<file path="src/rtl/kyber_pkg.sv">
// Constants, FSM state type and the legal-d check used by the ML-KEM
// polynomial decode datapath.
package kyber_pkg;
  localparam int KYBER_Q = 3329;
  localparam int KYBER_N = 256;
  localparam int COEF_W  = 12;

  typedef enum logic [1:0] {
    IDLE = 2'd0,
    RUN  = 2'd1,
    DONE = 2'd2
  } state_t;

  function automatic logic d_is_legal(input logic [3:0] d);
    return (d == 4'd1) || (d == 4'd4) || (d == 4'd5) ||
           (d == 4'd10) || (d == 4'd11) || (d == 4'd12);
  endfunction
endpackage

</file>
<file path="src/rtl/poly_byte_decode_if.sv">
// Byte-stream input and coefficient-beat output handshakes of poly_byte_decode.
interface poly_byte_decode_if #(
  parameter int IN_W = 64,
  parameter int NC   = 4
);
  logic [IN_W-1:0]  i_ibytes;
  logic             i_ibytes_valid;
  logic             o_ibytes_ready;
  logic [NC*12-1:0] o_coeffs;
  logic             o_coeffs_valid;
  logic             i_coeffs_ready;

  modport slave (
    input  i_ibytes, i_ibytes_valid, i_coeffs_ready,
    output o_ibytes_ready, o_coeffs, o_coeffs_valid
  );

  modport master (
    output i_ibytes, i_ibytes_valid, i_coeffs_ready,
    input  o_ibytes_ready, o_coeffs, o_coeffs_valid
  );
endinterface

</file>
<file path="src/rtl/kyber_decompress.sv">
// One coefficient lane: optional Decompress_d for d<12, mod-q reduction and
// over-q flag for d=12.
module kyber_decompress
  import kyber_pkg::*;
(
  input  logic [COEF_W-1:0] i_x,
  input  logic [3:0]        i_d,
  input  logic              i_decomp,
  output logic [COEF_W-1:0] o_y,
  output logic              o_over_q
);
  logic [23:0]       w_prod;
  logic [23:0]       w_round;
  logic [COEF_W-1:0] w_scaled;

  always_comb begin
    w_prod   = 24'(i_x) * 24'(KYBER_Q);
    w_round  = 24'd1 << (i_d - 4'd1);
    w_scaled = COEF_W'((w_prod + w_round) >> i_d);
    o_over_q = 1'b0;
    o_y      = i_x;
    if (i_d == 4'd12) begin
      o_over_q = (i_x >= COEF_W'(KYBER_Q));
      if (o_over_q) o_y = i_x - COEF_W'(KYBER_Q);
    end else if (i_decomp) begin
      o_y = w_scaled;
    end
  end
endmodule

</file>
<file path="src/rtl/poly_byte_decode.sv">
// Streaming ByteDecode_d / Decompress_d: unpacks a packed byte stream into
// NC 12-bit coefficients per beat, one 256-coefficient polynomial per start.
//
//   state | meaning
//   IDLE  | waiting for i_start; illegal d sets o_err
//   RUN   | accepting words into the bit buffer and emitting beats
//   DONE  | one-cycle o_done pulse after the last beat handshake
module poly_byte_decode
  import kyber_pkg::*;
#(
  parameter int IN_W = 64,
  parameter int NC   = 4
) (
  input  logic              i_clk,
  input  logic              i_rstn,
  input  logic              i_start,
  input  logic [3:0]        i_d,
  input  logic              i_decomp,
  poly_byte_decode_if.slave io,
  output logic              o_busy,
  output logic              o_done,
  output logic              o_err
);
  localparam int BUF_W  = IN_W + NC * COEF_W;
  localparam int FILL_W = $clog2(BUF_W + 1);
  localparam int CNT_W  = 10;

  state_t                 r_state;
  logic [3:0]             r_d;
  logic                   r_decomp;
  logic [BUF_W-1:0]       r_buf;
  logic [FILL_W-1:0]      r_fill;
  logic [CNT_W-1:0]       r_words_left;
  logic [CNT_W-1:0]       r_beats_left;
  logic [NC*COEF_W-1:0]   r_coeffs;
  logic                   r_valid;
  logic                   r_err;

  logic [FILL_W-1:0]      w_beat_bits;
  logic                   w_in_ok;
  logic                   w_in_fire;
  logic                   w_out_fire;
  logic                   w_extract;
  logic [FILL_W-1:0]      w_shift;
  logic [FILL_W-1:0]      w_fill_shr;
  logic [BUF_W-1:0]       w_buf_shr;
  logic [BUF_W-1:0]       w_buf_next;
  logic [FILL_W-1:0]      w_fill_next;
  logic [BUF_W-1:0]       w_mask;
  logic [COEF_W-1:0]      w_lane_x [NC];
  logic [COEF_W-1:0]      w_lane_y [NC];
  logic [NC-1:0]          w_lane_over;
  logic [NC*COEF_W-1:0]   w_beat;
  logic                   w_any_over;

  assign w_beat_bits = FILL_W'(NC) * FILL_W'(r_d);
  // Ready depends only on registered state so upstream sees no comb path.
  assign w_in_ok     = (r_state == RUN) && (r_words_left != '0) &&
                       (r_fill <= FILL_W'(BUF_W - IN_W));
  assign w_in_fire   = w_in_ok && io.i_ibytes_valid;
  assign w_out_fire  = r_valid && io.i_coeffs_ready;
  assign w_extract   = (r_state == RUN) && (r_fill >= w_beat_bits) &&
                       (!r_valid || io.i_coeffs_ready);

  assign w_shift     = w_extract ? w_beat_bits : '0;
  assign w_buf_shr   = r_buf >> w_shift;
  assign w_fill_shr  = r_fill - w_shift;
  assign w_buf_next  = w_in_fire ? (w_buf_shr | (BUF_W'(io.i_ibytes) << w_fill_shr))
                                 : w_buf_shr;
  assign w_fill_next = w_fill_shr + (w_in_fire ? FILL_W'(IN_W) : FILL_W'(0));
  assign w_mask      = (BUF_W'(1) << r_d) - BUF_W'(1);

  for (genvar j = 0; j < NC; j++) begin : g_lane
    assign w_lane_x[j] = COEF_W'((r_buf >> (FILL_W'(j) * FILL_W'(r_d))) & w_mask);

    kyber_decompress u_lane (
      .i_x      (w_lane_x[j]),
      .i_d      (r_d),
      .i_decomp (r_decomp),
      .o_y      (w_lane_y[j]),
      .o_over_q (w_lane_over[j])
    );

    assign w_beat[j*COEF_W +: COEF_W] = w_lane_y[j];
  end

  assign w_any_over = |w_lane_over;

  always_ff @(posedge i_clk or negedge i_rstn) begin
    if (!i_rstn) begin
      r_state      <= IDLE;
      r_d          <= '0;
      r_decomp     <= 1'b0;
      r_buf        <= '0;
      r_fill       <= '0;
      r_words_left <= '0;
      r_beats_left <= '0;
      r_coeffs     <= '0;
      r_valid      <= 1'b0;
      r_err        <= 1'b0;
    end else begin
      case (r_state)
        IDLE: begin
          if (i_start) begin
            if (d_is_legal(i_d)) begin
              r_state      <= RUN;
              r_d          <= i_d;
              r_decomp     <= i_decomp;
              r_buf        <= '0;
              r_fill       <= '0;
              r_words_left <= CNT_W'((KYBER_N * int'(i_d)) / IN_W);
              r_beats_left <= CNT_W'(KYBER_N / NC);
              r_valid      <= 1'b0;
              r_err        <= 1'b0;
            end else begin
              r_err <= 1'b1;
            end
          end
        end
        RUN: begin
          r_buf  <= w_buf_next;
          r_fill <= w_fill_next;
          if (w_in_fire) r_words_left <= r_words_left - CNT_W'(1);
          if (w_extract) begin
            r_coeffs <= w_beat;
            r_valid  <= 1'b1;
            if (w_any_over) r_err <= 1'b1;
          end else if (w_out_fire) begin
            r_valid <= 1'b0;
          end
          if (w_out_fire) begin
            r_beats_left <= r_beats_left - CNT_W'(1);
            if (r_beats_left == CNT_W'(1)) r_state <= DONE;
          end
        end
        DONE:    r_state <= IDLE;
        default: r_state <= IDLE;
      endcase
    end
  end

  assign io.o_ibytes_ready = w_in_ok;
  assign io.o_coeffs       = r_coeffs;
  assign io.o_coeffs_valid = r_valid;
  assign o_busy            = (r_state != IDLE);
  assign o_done            = (r_state == DONE);
  assign o_err             = r_err;
endmodule
</file>
<file path="src/flat_wrapper.sv">
// flat-port wrapper written by rule: the top's interface ports become plain ports
module poly_byte_decode_flat import kyber_pkg::*;
#(
  parameter int IN_W = 64,
  parameter int NC   = 4
)
  (i_clk, i_rstn, i_start, i_d, i_decomp, o_busy, o_done, o_err, io_i_ibytes, io_i_ibytes_valid, io_i_coeffs_ready, io_o_ibytes_ready, io_o_coeffs, io_o_coeffs_valid);
  poly_byte_decode_if #(.IN_W(IN_W), .NC(NC)) io_i ();
  input  logic i_clk;
  input  logic i_rstn;
  input  logic i_start;
  input  logic [3:0] i_d;
  input  logic i_decomp;
  output logic o_busy;
  output logic o_done;
  output logic o_err;
  input wire logic [$bits(io_i.i_ibytes)-1:0] io_i_ibytes;
  input wire logic [$bits(io_i.i_ibytes_valid)-1:0] io_i_ibytes_valid;
  input wire logic [$bits(io_i.i_coeffs_ready)-1:0] io_i_coeffs_ready;
  output wire logic [$bits(io_i.o_ibytes_ready)-1:0] io_o_ibytes_ready;
  output wire logic [$bits(io_i.o_coeffs)-1:0] io_o_coeffs;
  output wire logic [$bits(io_i.o_coeffs_valid)-1:0] io_o_coeffs_valid;
  assign io_i.i_ibytes = io_i_ibytes;
  assign io_i.i_ibytes_valid = io_i_ibytes_valid;
  assign io_i.i_coeffs_ready = io_i_coeffs_ready;
  assign io_o_ibytes_ready = io_i.o_ibytes_ready;
  assign io_o_coeffs = io_i.o_coeffs;
  assign io_o_coeffs_valid = io_i.o_coeffs_valid;
  poly_byte_decode #(.IN_W(IN_W), .NC(NC)) u_core (.i_clk(i_clk), .i_rstn(i_rstn), .i_start(i_start), .i_d(i_d), .i_decomp(i_decomp), .io(io_i), .o_busy(o_busy), .o_done(o_done), .o_err(o_err));
endmodule
</file>
<file path="config.mk">
export PLATFORM = ihp-sg13g2
export DESIGN_NAME = poly_byte_decode_flat
export DESIGN_NICKNAME = d
export VERILOG_FILES = /design/src/rtl/kyber_pkg.sv /design/src/rtl/poly_byte_decode_if.sv /design/src/rtl/kyber_decompress.sv /design/src/rtl/poly_byte_decode.sv /design/src/flat_wrapper.sv
export SDC_FILE = /design/constraint.sdc
export NUM_CORES = 2
export LEC_CHECK = 0
export BUFFER_PORTS_ARGS = -buffer_cell sg13g2_buf_2
export CORE_UTILIZATION = 58
export DETAILED_ROUTE_END_ITERATION = 16
export PLACE_DENSITY = 0.73
export SLEW_MARGIN = 20
export SYNTH_ARGS = -nofsm -noshare
export SYNTH_HDL_FRONTEND = slang
export SYNTH_SLANG_ARGS = --single-unit
</file>
<file path="constraint.sdc">
create_clock -name i_clk -period 7.21 [get_ports i_clk]
set_clock_uncertainty 0.2 [all_clocks]
set_input_delay 1.0815 -clock i_clk [delete_from_list [all_inputs] [get_ports i_clk]]
set_output_delay 1.0815 -clock i_clk [all_outputs]
set_load 0.005 [all_outputs]
</file>
* After elaboration in Yosys (flattened, before gate mapping) *
Cells that the tools add are included.

operators by class
  mux-type cells = 48
  magnitude comparators = 6
  reduce and logical (&&, ||, !) cells = 26
  bitwise logic cells = 5
  shifts and indexed selects = 11
  add/subtract/negate cells = 14
  eq/ne operators = 18
  multiply operators = 5

operators by type and width
  kind                                                        number
  two-way mux 112 bit                                         3
  case mux 112 bit (2 select lines)                           1
  two-way mux 12 bit                                          12
  bitwise OR 112 bit                                          1
  left shift 64 x 7 -> 112 bit                                1
  >> shifter 112 x 4 -> 12 bit                                1
  >> shifter 112 x 5 -> 12 bit                                1
  >> shifter 112 x 6 -> 112 bit                               1
  >> shifter 112 x 6 -> 12 bit                                1
  adder 24 bit                                                4
  multiplier 12 x 12 -> 24 bit (second input constant)        4
  >> shifter 24 x 4 -> 12 bit                                 4
  two-way mux 10 bit                                          6
  AND 12 bit                                                  4
  greater-or-equal comparator 12 bit (second input constant)  4
  subtractor 12 bit (second input constant)                   4
  case mux 10 bit (2 select lines)                            2
  left shift 1 x 4 -> 24 bit (first input constant)           1
  two-way mux 7 bit                                           3
  AND reduction 4 bit                                         5
  subtractor 10 x 1 -> 10 bit (second input constant)         2
  equality test 4 bit (second input constant)                 4
  case mux 7 bit (2 select lines)                             1
  two-way mux 1 bit                                           12
  other kinds (29)                                            51

storage, ports and cells
  output and inout port bits = 53
  bits of input ports = 74
  logic and storage cells = 143
  register bits after elaboration = 196

* Longest topological paths before layout *
  word-level depth = 9
  depth in mapped cells = 30
  mapped depth without buffers = 19

* Hierarchy *
Synthesis repeated with hierarchy kept, for this count alone.

second synthesis, totals
  cells, all modules = 5983
  area, all modules = 73233.8 um^2

by module, submodules not included
  module            area each (um^2)  seq. area each (um^2)  instances  cells each
  poly_byte_decode  40360.5           9503.8                 1          2835
  kyber_decompress  8218.3            0.0                    4          787

* Worst setup path before layout *
Ideal clock, no wire load.

  path type = register to register
  start = register u_core.r_d[1]
  end = register u_core.r_coeffs[46] (netlist: u_core.io.o_coeffs[46])
  cell stages (with the launch flop) = 28
  required time = 6886 ps
  arrival = 3176 ps
  slack = 3710 ps
  clock period less this slack = 3500 ps
  buffers on the path = 8
  setup time = 124 ps
  cell sequence = dfrbpq_1 > buf_16 > and2_1 > buf_4 > o21ai_1 > buf_8 > nor3_1 > or4_1 > a221oi_1 > buf_8 > and2_1 > buf_2 > buf_8 > xnor2_1 > mux2_2 > xnor2_1 > xor2_1 > xor2_1 > nand3_1 > buf_2 > a21o_1 > a21oi_1 > xor2_1 > a21o_1 > buf_2 > o21ai_1 > nor4_2 > a21oi_1

on the way
  longest elaborated chain between the ends = 8
  elaborated cells between the ends (all ways) = 20
  those cells by class = add/sub (4); mul (2); order compare (2); eq/ne (1); shift (4); mux (3); bitwise (1); reduce/logical (3)

RTL lines
  item                                                                         line                                            source
  start: declaration                                                           poly_byte_decode.sv:29                          logic [3:0] r_d;
  start signal: assignment                                                     poly_byte_decode.sv:107                         r_d <= i_d;
  multiplier 2 x 4 -> 6 bit or left shift 1 x 4 -> 12 bit (tied branches)      poly_byte_decode.sv:74, poly_byte_decode.sv:71
  >> shifter 112 x 6 -> 12 bit or subtractor 12 x 2 -> 12 bit (tied branches)  poly_byte_decode.sv:74, poly_byte_decode.sv:71
  AND 12 bit                                                                   poly_byte_decode.sv:74                          assign w_lane_x[j] = COEF_W'((r_buf >> (FILL_W'(j) * FILL_W'(r_d))) & w_mask);
  multiplier 12 x 12 -> 24 bit                                                 kyber_decompress.sv:17                          w_prod = 24'(i_x) * 24'(KYBER_Q);
  adder 24 bit                                                                 kyber_decompress.sv:19                          w_scaled = COEF_W'((w_prod + w_round) >> i_d);
  >> shifter 24 x 4 -> 12 bit                                                  kyber_decompress.sv:19
  two-way mux 12 bit                                                           kyber_decompress.sv:25                          end else if (i_decomp) begin
  two-way mux 12 bit                                                           kyber_decompress.sv:22                          if (i_d == 4'd12) begin
  end signal: assignment                                                       poly_byte_decode.sv:125                         r_coeffs <= w_beat;
  end: declaration                                                             poly_byte_decode.sv:35                          logic [NC*COEF_W-1:0] r_coeffs;

Several ways; a longest one is shown, not always the timed one.
A chain may end at the register's enable or synchronous reset.

* Worst setup path after layout *
  start = register u_core.r_d[0]
  end = register u_core.r_coeffs[32] (netlist: u_core.io.o_coeffs[32])

on the way
  longest elaborated chain between the ends = 8
  elaborated cells between the ends (all ways) = 19
  those cells by class = add/sub (4); mul (1); order compare (2); eq/ne (1); shift (4); mux (3); bitwise (1); reduce/logical (3)

RTL lines
  item                          line                    source
  left shift 1 x 4 -> 12 bit    poly_byte_decode.sv:71  assign w_mask = (BUF_W'(1) << r_d) - BUF_W'(1);
  subtractor 12 x 2 -> 12 bit   poly_byte_decode.sv:71
  AND 12 bit                    poly_byte_decode.sv:74
  multiplier 12 x 12 -> 24 bit  kyber_decompress.sv:17
  adder 24 bit                  kyber_decompress.sv:19
  >> shifter 24 x 4 -> 12 bit   kyber_decompress.sv:19
  two-way mux 12 bit            kyber_decompress.sv:25
  two-way mux 12 bit            kyber_decompress.sv:22

Several ways; a longest one is shown, not always the timed one.

==> results.json <==
{
  "drv_fanout": 1,
  "cts-buffers-inserted": 49,
  "grt_pass1_wl_um": 271000,
  "cp_max_fo": 8,
  "nFillCells": 6015,
  "yosysSeqAreaShare": 0.152,
  "cts_htree_levels": 5,
  "avgViaCountPerCell": 7.92,
  "fp.coreArea_mm2": 0.107,
  "grt_pass1_vias": 36300,
  "criticalPathCategory": "reg -> reg",
  "syn_inst": 4922,
  "syn_avg_cell_area_um2": 12.7,
  "setup_viol": 0,
  "multi_input_area_mm2": 0.0451,
  "vias": 39300,
  "gp_congestion": 0.651,
  "tns_ns": 0,
  "whs_ns": 0.0832,
  "area_growth_pct": 0.548,
  "finalNetCount": 5036,
  "hp-class": "reg -> reg",
  "hold_violations": 0,
  "start_kind": "flop",
  "slew_headroom": 0.674,
  "slew_violations": 0,
  "drc_errors": 0,
  "grt_usage": 0.177,
  "fp.dieH_um": 364,
  "ctsResizeCount": 0,
  "hold_buffers": 0,
  "wire_per_inst_um": 37.5,
  "synth_warnings": 1,
  "antenna_left": 0,
  "cts_tree": "built",
  "synth-main-ff-cell": "dfrbpq_1",
  "antenna_found_initial": 0,
  "seqCellArea_mm2": 0.00950,
  "crit_required_ns": 7.19,
  "cp-end-kind": "flop",
  "nWellTaps": 0,
  "dp_hpwl_um": 152000,
  "clock-root-buffer": "buf_16",
  "synth-seq-cells": 194,
  "path_clk_slew_ns": 0.03,
  "io_pins": 127,
  "tightest_slew_ns": 0.817,
  "grt-ovfl-total": 0,
  "violations": "fanout limit",
  "netlist_area_mm2": 0.0626,
  "fp.dieW_um": 364,
  "status": "finished, violations left",
  "ys_types": 41,
  "fmax_ghz": 0.183,
  "row_count": 86,
  "cp_data_arrival_time_ns": 5.44,
  "drt_first_iter_violations": 4503,
  "drt_wl_total_um": 186000,
  "cts_post_setup_buffers_inserted": 0,
  "clockBufferDepth": 3,
  "grt_max_degree": 17,
  "die_area_mm2": 0.132,
  "clk_latency_ns": 0.32,
  "io_buffer_count": 126,
  "rsz0062_at_grt": "false",
  "maxCapViolCount": 0,
  "min_period_over_period": 0.756,
  "dr.pass1.iters": 5,
  "syn_nets": 4996,
  "num_antenna_cells": 0,
  "initial_utilization": 0.587,
  "drive_above_1_share": 0.0459,
  "clock_sinks": 194,
  "fin_crit_ns": 5.45
}
## layout by cell type (no fill, tap or decap), types with 71 or more instances in the layout
master / instances
nor3_1: 125
mux4_1: 100
buf_2: 126
a21o_1: 86
mux2_1: 509
nand2b_1: 81
and2_1: 120
nand3_1: 160
xnor2_1: 206
inv_1: 112
nor2_1: 412
nand2_1: 453
buf_1: 597
a22oi_1: 177
o21ai_1: 536
dfrbpq_1: 194
a221oi_1: 217
nor2b_1: 71
a21oi_1: 339
## final cells by class
type | count | share of cell area
clock buffers | 49 | 0.0353
repair buffers | 723 | 0.0870
clock inverters | 2 | 0.000173
multi-input cells | 3882 | 0.717
inverters | 112 | 0.00974
flip-flops and latches | 194 | 0.151
## worst max-delay path, cell delays in order (launching register included)
cell	delay [ns]
dfrbpq_1	0.19
buf_1	0.16
buf_1	0.21
buf_1	0.19
buf_1	0.22
buf_1	0.23
buf_1	0.30
buf_1	0.27
mux2_1	0.23
mux4_1	0.21
a21oi_1	0.26
buf_1	0.26
nor2_1	0.11
o21ai_1	0.17
a21oi_1	0.12
o21ai_1	0.14
and2_1	0.13
a221oi_1	0.11
a221oi_1	0.44
a221oi_1	0.24
or3_1	0.23
a21oi_1	0.16
a21o_1	0.18
a21oi_1	0.04
mux2_1	0.13
and3_1	0.09
o21ai_1	0.08
## sequential cells by signal, indices dropped and copies added (netlist names)
| name | cells |
|---|---|
| u_core.r_state | 2 |
| u_core.r_decomp | 1 |
| u_core.r_beats_left | 10 |
| u_core.r_fill | 5 |
| u_core.r_d | 4 |
| u_core.io.o_coeffs_valid | 1 |
| u_core.o_err | 1 |
| u_core.r_words_left | 10 |
| u_core.r_buf | 112 |
| u_core.io.o_coeffs | 48 |
## Yosys cell counts, types with 71 or more instances
library cell,number,area (µm²)
xnor2_1,206,2990
buf_2,162,1470
a21o_1,86,1090
nor2b_1,71,644
and2_1,120,1090
a221oi_1,217,3150
mux4_1,100,3810
nand3_1,160,1450
a22oi_1,177,1920
a21oi_1,339,3080
o21ai_1,536,4860
buf_4,74,1070
nand2_1,453,3290
mux2_1,509,9240
dfrbpq_1,194,9500
nor2_1,412,2990
nor3_1,125,1130
buf_1,440,3190
inv_1,110,599
nand2b_1,81,735
## path summary, 6_finish.rpt
path	to	slack, ns	depth (start not counted)	start
max	u_core.io.o_coeffs[32]	1.76	26	u_core.r_d[0]
min	u_core.r_words_left[9]	0.08	1	u_core.r_words_left[9]
max reg2reg	u_core.io.o_coeffs[32]	1.76	26	u_core.r_d[0]
min reg2reg	u_core.r_words_left[9]	0.08	1	u_core.r_words_left[9]
max in group asynchronous	u_core.r_buf[89]	4.81	5	i_rstn
min in group asynchronous	u_core.r_buf[47]	0.88	1	i_rstn
## routing by layer
metal   part of all wire  track usage  wire length [µm]  vias up
Metal1                 -            -                 -    17700
Metal2              0.41        0.405             76600    18300
Metal3              0.44        0.283             81900     3038
Metal4              0.14       0.0295             25300      222
Metal5             0.012      0.00414              2250        -
## metrics by stage
step / util / area [µm²] / instances / worst slack [ns]
floorplan: - / 62600 / 4922 / 3.71
global placement: 0.570 / 60700 / 4911 / 2.01
detailed placement: 0.570 / 60700 / 4911 / 1.87
CTS: 0.591 / 62900 / 4962 / 1.86
global route: 0.591 / 62900 / 4962 / 1.39
finish: 0.591 / 62900 / 4962 / 1.76
## cell families (layout without fill, tap and decap cells)
group           after synthesis  count (layout)  share of synthesized area
simple gates               1649            1649                      0.224
compound gates             1368            1368                      0.228
buf+inv                     846             886                      0.127
mux                         612             612                      0.209
xor+xnor                    253             253                     0.0587
flops                       194             194                      0.152
Power is left out: the tool's default activity adds up to more than one toggle a clock period on the data nets, which glitch-free logic cannot reach.
